[config.mk]
export PLATFORM = ihp-sg13g2
export DESIGN_NAME = sat_counter
export DESIGN_NICKNAME = d
export VERILOG_FILES = /design/src/rtl/prbs8_checker_sat_counter.sv
export SDC_FILE = /design/constraint.sdc
export NUM_CORES = 1
export LEC_CHECK = 0
export ABC_AREA = 1
export BUFFER_PORTS_ARGS = -buffer_cell sg13g2_buf_2
export CORE_AREA = 20 20 112 115
export DETAILED_ROUTE_END_ITERATION = 7
export DIE_AREA = 0 0 132 135
export PLACE_DENSITY = 0.72
export SLEW_MARGIN = 10
export SYNTH_ARGS = -nofsm -noshare
export SYNTH_HDL_FRONTEND = slang
export SYNTH_SLANG_ARGS = --single-unit
export TNS_END_PERCENT = 30
[constraint.sdc]
create_clock -name clk -period 4.4 [get_ports clk]
set_input_delay 0.44 -clock clk [delete_from_list [all_inputs] [get_ports clk]]
set_output_delay 0.44 -clock clk [all_outputs]
set_load 0.02 [all_outputs]
[src/rtl/prbs8_checker_sat_counter.sv]
// Saturating up-counter; clear and inc together yield 1.
module sat_counter #(
  parameter int unsigned W = 32
) (
  input  logic         clk,
  input  logic         rst_n,
  input  logic         clear,
  input  logic         inc,
  output logic [W-1:0] count
);

  always_ff @(posedge clk or negedge rst_n) begin
    if (!rst_n) begin
      count <= '0;
    end else if (clear) begin
      count <= W'(inc);
    end else if (inc && (count != '1)) begin
      count <= count + W'(1);
    end
  end

endmodule

==> impl_metrics.json, run 1 <==
{
  "ys_ff_latch": 32,
  "timing.critical_path.mode_cell": "nor3_2",
  "first_global_vias": 1810,
  "worst-path-buf-inv": 3,
  "synth_area_um2": 3410,
  "final_max_slew_viol_count": 0,
  "grt_pass1_wl_mm": 10.7,
  "gp_congestion": 0.499,
  "start_util_pct": 41.0,
  "die_area_um2": 17800,
  "finalWirelength_mm": 6.59,
  "crit_cells": 19,
  "num_antenna_cells": 0,
  "cts_hold_buf": 0,
  "relSlewSlack_pct": 88.5,
  "reg2reg_setup_slack_ps": 770,
  "synth_nets": 265,
  "worst_setup_path_end_kind": "flip-flop",
  "crit_chain": "nand2_2 -> nor3_2 -> nand4_1 -> nor3_2 -> nand4_1 -> nor3_2 -> nand4_1 -> nor3_2 -> nand4_1 -> nor3_2 -> nand4_1 -> nor3_2 -> nand3_1 -> nand2_2 -> buf_1 -> buf_1 -> buf_1 -> nand3_1 -> nand2_1",
  "num_rows": 24,
  "clock_skew_ps": 5.27,
  "num_vias": 1772,
  "tapcell.inserted": 0,
  "drc": 0,
  "synth_top_area_cell": "dfrbpq_1",
  "die_y_um": 135,
  "grt_max_degree": 9,
  "hold_depth": 2,
  "final_common_cell": "nand2_1",
  "htreeDepth": 3,
  "max-vdd-ir-drop_mv": 1.68,
  "crit_path_top_delay_cell": "nand4_1",
  "worstSetupStartpointType": "flip-flop",
  "fin_crit_ps": 3630,
  "drv_fanout": 0,
  "rsz0062_at_grt": "no",
  "globalRoute.totalOverflow": 0,
  "cts_buffers": 9,
  "post-dp-hpwl_mm": 5.16,
  "yosys_warnings": 1,
  "cts_sinks": 32,
  "wl_per_cell_um": 21.0,
  "max_freq_ghz": 0.275,
  "crit_type": "flip-flop to flip-flop",
  "top_register": "count",
  "slowest_delay_ps": 300,
  "seq_area_frac_synth_pct": 46.0,
  "num_io_pins": 36,
  "coreArea_um2": 8320,
  "cp.required_ps": 4490,
  "hold_viol_final": 0,
  "cts_tree": "done",
  "place_area_um2": 3790,
  "synth_cell_types": 17,
  "p_leak_nw": 284,
  "power_density_nw_per_um2": 145,
  "final_cell_mix": "nand2_1 (71), buf_2 (35), nor2_1 (34)",
  "setup_viol": 0,
  "drive_gt1_share_pct": 16.9,
  "root_buffer": "buf_4",
  "maxCapViolCount": 0,
  "die_w_um": 132,
  "grt.total_usage_pct": 5.44,
  "io_buffers": 35,
  "rr_worst_depth": 19,
  "drtPass1Iterations": 4,
  "cts.path.max_buffers": 2,
  "layout.nets": 320,
  "area_growth_pct": 15.0,
  "drt_iter0_drc": 54,
  "fin_area_um2": 3920,
  "nFillCells": 537,
  "synthTopCellsByArea": "dfrbpq_1 (46%), nand2_1 (15%), nand3_1 (8.5%)",
  "crit_fanout": 8,
  "outcome": "finished, final reports clean",
  "synth_cells": 261,
  "final_util_pct": 47.1,
  "antenna_found_initial": 0,
  "synth_top_area_share_pct": 46.0,
  "via_per_inst": 5.64,
  "worstMarginPinSlew_ps": 290,
  "reg_top3": "count (32)",
  "path_clk_slew_ps": 40,
  "clock_latency_ps": 220,
  "largest_register_ffs": 32,
  "tns_ps": 0,
  "path_delay_family": "simple AND/OR/NAND/NOR gates",
  "syn_avg_cell_area_um2": 13.1,
  "critPathArrivalTime_ps": 3730,
  "post-cts-setup-buffers": 0,
  "ctsResizeCount": 0,
  "ant_nets": 0,
  "hold_path_class": "flip-flop to flip-flop",
  "min_period_over_period_pct": 82.5
}
==> report_power, final <==
group | internal [W] | switching [W] | total, W
Clock | 0.0000745 | 0.0000625 | 0.000137
Sequential | 0.000398 | 0.00000305 | 0.000401
Combinational | 0.00000846 | 0.0000224 | 0.0000308
==> logic make-up after synthesis <==
kind of cell,after synthesis,synth area share [%]
AO/OA/AOI/OAI,5,1.33
XOR/XNOR,2,0.852
buffers and inverters,40,7.08
flip-flops,32,46.0
AND/OR/NAND/NOR,182,44.7
==> worst reg2reg max path, stage delays in order, from the launching register on <==
cell and delay (ps):
dfrbpq_1 240, nand2_2 90, nor3_2 120, nand4_1 200, nor3_2 160, nand4_1 220
nor3_2 180, nand4_1 300, nor3_2 180, nand4_1 210, nor3_2 160, nand4_1 230
nor3_2 160, nand3_1 230, nand2_2 150, buf_1 180, buf_1 190, buf_1 180
nand3_1 90, nand2_1 50
==> cell type report <==
class	count	area [um^2]	share of cell area [%]
inverters	29	158	4.03
clock buffers	9	131	3.33
multi-input cells	189	1600	40.8
repair buffers	55	463	11.8
flip-flops and latches	32	1570	40.0
==> per-stage QoR <==
stage	cells	total power, W	hold slack, ps	setup slack [ps]
floorplan	261	0.000421	332	1590
global placement	305	0.000435	310	1050
detailed placement	305	0.000436	317	818
CTS	314	0.000576	329	793
global route	314	0.000588	344	303
finish	314	0.000569	324	768
==> metal layers <==
layer   vias to the layer above  track usage (%)  part of all wire (%)  wire, um
Metal1                      976                -                     -         -
Metal2                      773             13.3                    50      3290
Metal3                       21             9.05                    47      3090
Metal4                        2                0                   2.6       174
Metal5                        -                0                  0.56        37
==> synthesized netlist by cell type <==
master	instances
nand2_1	71
nor2_1	34
dfrbpq_1	32
nand3_1	32
inv_1	29
nor3_1	26
buf_1	9
nand4_1	7
nor3_2	6
nand2_2	3
o21ai_1	3
a21oi_1	2
buf_2	2
nor2b_1	2
nor4_1	1
xnor2_1	1
xor2_1	1
==> path summary, 6_finish.rpt <==
path | startpoint | to
worst max register to register | count[0] | count[14]
min in group asynchronous | rst_n | count[17]
worst min-delay path | count[31] | count[31]
worst max-delay path | count[0] | count[14]
max in group asynchronous | rst_n | count[12]
worst min register to register | count[31] | count[31]
(Power assumes the default switching activity.)
==> run 2: changes to the inputs <==
- PLACE_DENSITY: 0.72 -> 0.74
- clock period: 4.4 -> 3.1 ns (I/O delays scaled with it)
==> run 2 against run 1 <==
  * Register-to-register slack got worse by 650 ps
  * Critical path depth is the same
  * Sequential cell count stayed put
  * Combinational power is 46% higher
  * Global-route usage barely moved
  * Sequential power up 42%
  * Design area up 4.2%
  * Final cell count rose by 6.1%
  * First-iteration DRC count grew 37%
  * Via count grew 3.5%
  * Die area unchanged
  * Core utilization grew 2.0 points
==> impl_metrics.json, run 2 (synthesis results as in run 1) <==
{
  "outcome": "finished, final reports clean",
  "final_common_cell": "nand2_1",
  "place_area_um2": 3800,
  "crit_fanout": 7,
  "ant_nets": 0,
  "die_w_um": 132,
  "maxCapViolCount": 0,
  "finalWirelength_mm": 6.87,
  "cts.path.max_buffers": 2,
  "grt_max_degree": 9,
  "area_growth_pct": 19.8,
  "post-dp-hpwl_mm": 5.19,
  "setup_viol": 0,
  "cts_hold_buf": 0,
  "num_io_pins": 36,
  "hold_slack_ps": 294,
  "drc": 0,
  "final_max_slew_viol_count": 0,
  "coreArea_um2": 8320,
  "timing.critical_path.mode_cell": "nor3_2",
  "top_register": "count",
  "crit_chain": "nand2_2 -> nor3_2 -> nand4_1 -> nor3_2 -> nand4_1 -> buf_2 -> nor3_2 -> nand4_1 -> nor3_2 -> nand4_1 -> nor3_2 -> nand4_1 -> nor3_2 -> nand3_1 -> nand2_2 -> buf_4 -> buf_4 -> nand3_1 -> nand2_1",
  "final_cell_mix": "nand2_1 (71), buf_2 (40), nor2_1 (34)",
  "root_buffer": "buf_4",
  "die_area_um2": 17800,
  "htreeDepth": 3,
  "clock_latency_ps": 230,
  "fin_area_um2": 4080,
  "num_vias": 1834,
  "min_period_over_period_pct": 96.3,
  "hold_viol_final": 0,
  "layout.nets": 339,
  "wl_per_cell_um": 20.6,
  "tapcell.inserted": 0,
  "worstSetupStartpointType": "flip-flop",
  "cp.required_ps": 3210,
  "io_buffers": 35,
  "drv_fanout": 0,
  "cts_sinks": 32,
  "globalRoute.totalOverflow": 0,
  "grt.total_usage_pct": 5.41,
  "worst_setup_path_end_kind": "flip-flop",
  "crit_path_top_delay_cell": "nand4_1",
  "via_per_inst": 5.51,
  "clock_skew_ps": 3.13,
  "start_util_pct": 41.0,
  "fin_crit_ps": 2990,
  "path_clk_slew_ps": 40,
  "hold_path_class": "primary input to async pin",
  "metal3_length_mm": 3.01,
  "max-vdd-ir-drop_mv": 2.05,
  "cts_buffers": 9,
  "dp_slack_ps": -17.4,
  "num_antenna_cells": 0,
  "die_y_um": 135,
  "wl_metal2_mm": 3.71,
  "drtPass1Iterations": 4,
  "antenna_found_initial": 0,
  "power_density_nw_per_um2": 200,
  "worstMarginPinSlew_ps": 220,
  "highest_layer": "Metal4",
  "p_leak_nw": 276,
  "drt_iter0_drc": 74,
  "reg_top3": "count (32)",
  "nFillCells": 528,
  "crit_type": "flip-flop to flip-flop",
  "critPathArrivalTime_ps": 3100,
  "first_global_vias": 1768,
  "drive_gt1_share_pct": 18.6,
  "max_freq_ghz": 0.335,
  "largest_register_ffs": 32,
  "grt_pass1_wl_mm": 10.5,
  "setup_slack_ps": 114,
  "dr_wl_metal4_um": 138,
  "gp_congestion": 0.492,
  "slowest_delay_ps": 230,
  "cts_tree": "done",
  "relSlewSlack_pct": 91.2,
  "num_rows": 24
}
-- run 2: changes by cell type in the layout (fill, tap and decap cells not counted) --
cell and change:
dfrbpq_2 +2, buf_1 +12, dfrbpq_1 -2, buf_4 +2, buf_2 +5
-- run 2: stage by stage --
step	TNS (ps)	utilization, %	cells	power [W]
floorplan	0	-	261	0.000597
global placement	0	45.7	307	0.000617
detailed placement	-23.2	45.7	307	0.000618
CTS	0	47.4	317	0.000820
global route	-1000	49.1	333	0.000844
finish	0	49.1	333	0.000818
-- run 2: layer usage --
metal,vias up,global-route usage [%]
Metal5,-,0
Metal3,31,8.60
Metal2,790,13.8
Metal1,1013,-
Metal4,0,0
-- run 2: cell type report --
class | instances | area (um^2) | area share (%)
clock buffers | 9 | 131 | 3.20
flip-flops and latches | 32 | 1570 | 38.5
inverters | 29 | 158 | 3.87
repair buffers | 74 | 624 | 15.3
multi-input cells | 189 | 1600 | 39.2
-- run 2: path summary, 6_finish.rpt --
path,from,end,slack [ps],cells past startpoint
worst max-delay path,count[0],count[15],110,19
worst min register to register,count[31],count[31],310,2
max in group asynchronous,rst_n,count[10],2290,3
worst min-delay path,rst_n,count[27],290,1
min in group clk,count[31],count[31],310,2
worst max register to register,count[0],count[15],110,19
-- run 2: power by group --
part           internal (W)  switching, W
Clock              0.000106     0.0000975
Combinational     0.0000140     0.0000310
Sequential         0.000565    0.00000450
Total              0.000685      0.000133
-- run 2: what timing repair did --
action	4_1_cts	5_1_grt
setup buffers	1	16
resized for setup	0	9
setup endpoints to repair	6	31
pin swaps	1	11
-- run 2: worst max-delay path: cells and delay by family, from the launching register on --
kind / cells / cell delay [ps]
and+or+nand+nor: 16 / 2310
buffers and inverters: 3 / 350
DFF: 1 / 220
==> run 3: changes to the inputs <==
- BUFFER_PORTS_ARGS: -buffer_cell sg13g2_buf_2 -> -buffer_cell sg13g2_buf_1
==> run 3 against run 2 <==
  * Non-clock buffer count up 3
  * Critical path depth down 1
  * Routed wire length down 3.2%
  * Core utilization down 0.68 points
  * Largest power group unchanged
  * Critical path type unchanged
  * Critical endpoint is now count[13]
==> impl_metrics.json, run 3 (synthesis results as in run 1) <==
{
  "outcome": "finished, final reports clean",
  "worstMarginPinSlew_ps": 239,
  "cts.path.max_buffers": 2,
  "start_util_pct": 41.0,
  "max_freq_ghz": 0.341,
  "worstReg2RegStart": "count[1]",
  "rr_worst_depth": 18,
  "top_register": "count",
  "num_rows": 24,
  "die_area_um2": 17800,
  "final_common_cell": "buf_1",
  "clock_skew_ps": 3.43,
  "cp.required_ps": 3210,
  "critPathArrivalTime_ps": 3040,
  "die_y_um": 135,
  "grt_pass1_wl_mm": 10.5,
  "root_buffer": "buf_4",
  "io_buffers": 35,
  "clock_latency_ps": 220,
  "tns_ps": 0,
  "ant_nets": 0,
  "hold_slack_ps": 312,
  "wl_metal2_mm": 3.43,
  "drv_fanout": 0,
  "cts_hold_buf": 0,
  "dp.cells": 310,
  "metal3_length_mm": 3.07,
  "hold_path_class": "primary input to async pin",
  "area_growth_pct": 18.2,
  "finalWirelength_mm": 6.64,
  "grt.total_usage_pct": 5.33,
  "grt_max_degree": 9,
  "tapcell.inserted": 0,
  "via_per_inst": 5.54,
  "globalRoute.totalOverflow": 0,
  "power_density_nw_per_um2": 202,
  "wl_per_cell_um": 19.8,
  "coreArea_um2": 8320,
  "first_global_vias": 1808,
  "nFillCells": 531,
  "htreeDepth": 3,
  "p_leak_nw": 274,
  "die_w_um": 132,
  "antenna_found_initial": 0,
  "relSlewSlack_pct": 90.5,
  "reg_top3": "count (32)",
  "cts_sinks": 32,
  "maxCapViolCount": 0,
  "min_period_over_period_pct": 94.6,
  "drt_iter0_drc": 100,
  "post-dp-hpwl_mm": 4.94,
  "num_antenna_cells": 0,
  "gp_congestion": 0.494,
  "worst_setup_path_end_kind": "flip-flop",
  "total_power_w": 0.000812,
  "num_io_pins": 36,
  "fin_crit_ps": 2930,
  "path_clk_slew_ps": 40,
  "max-vdd-ir-drop_mv": 1.28,
  "layout.nets": 342,
  "worstSetupStartpointType": "flip-flop",
  "instances_no_fill": 336,
  "crit_type": "flip-flop to flip-flop",
  "hold_viol_final": 0,
  "drive_gt1_share_pct": 6.55,
  "largest_register_ffs": 32,
  "crit_fanout": 8,
  "final_cell_mix": "buf_1 (74), nand2_1 (71), nor2_1 (34)",
  "drtPass1Iterations": 4,
  "final_max_slew_viol_count": 0,
  "rsz0062_at_grt": "yes",
  "dr_wl_metal4_um": 143,
  "cts_tree": "done",
  "reg2reg_setup_slack_ps": 170,
  "setup_viol": 0,
  "num_vias": 1863,
  "cts_buffers": 9,
  "drc": 0,
  "r2r_end": "count[13]"
}
run 3: where the power goes:
| part | switching, W | total, W | internal (W) |
|---|---|---|---|
| logic | 0.0000310 | 0.0000433 | 0.0000122 |
| registers | 0.00000408 | 0.000569 | 0.000565 |
| clock network | 0.0000931 | 0.000199 | 0.000106 |
run 3: worst max-delay path: stages (launching register included):
cell	delay, ps
dfrbpq_1	220
nand2_2	80
nor3_2	140
nand4_1	180
nor3_2	180
nand4_1	210
nor3_2	150
nand4_1	200
nor3_2	150
nand4_1	220
nor3_2	170
nand4_1	170
nor3_2	140
nand3_1	140
nand2_2	80
nand2_2	120
buf_2	140
nand2_1	40
nand2_1	50
run 3: what timing repair did:
item	in CTS	in global routing
endpoints found under the setup margin	0	30
setup buffers	0	18
resized for setup	0	5
run 3: how the worst max path moves through the flow:
stage | from | endpoint | depth (start not counted)
finish | count[1] | count[13] | 18
global route | count[1] | count[13] | 18
global placement | count[0] | count[23] | 18
floorplan | count[0] | count[0] | 18
CTS | count[0] | count[23] | 18
detailed placement | count[0] | count[23] | 18
run 3: through the flow:
step,worst slack [ps],instance area [um^2],util (%)
global route,-118,4030,48.4
global placement,280,3760,45.2
CTS,74.8,3890,46.8
floorplan,287,3410,-
finish,167,4030,48.4
detailed placement,95.2,3760,45.2
run 3: metal layers:
layer / up-vias / share of wire (%) / track usage, %
Metal5: - / 0 / 0
Metal4: 0 / 2.2 / 0
Metal3: 22 / 46 / 8.76
Metal2: 820 / 52 / 13.2
Metal1: 1021 / - / -
run 3: area by class of cell:
class | count | area, um^2 | share of cell area (%)
Timing Repair Buffer | 77 | 570 | 14.2
Clock buffer | 9 | 131 | 3.24
Inverter | 29 | 158 | 3.92
Multi-Input combinational cell | 189 | 1600 | 39.7
Sequential cell | 32 | 1570 | 39.0
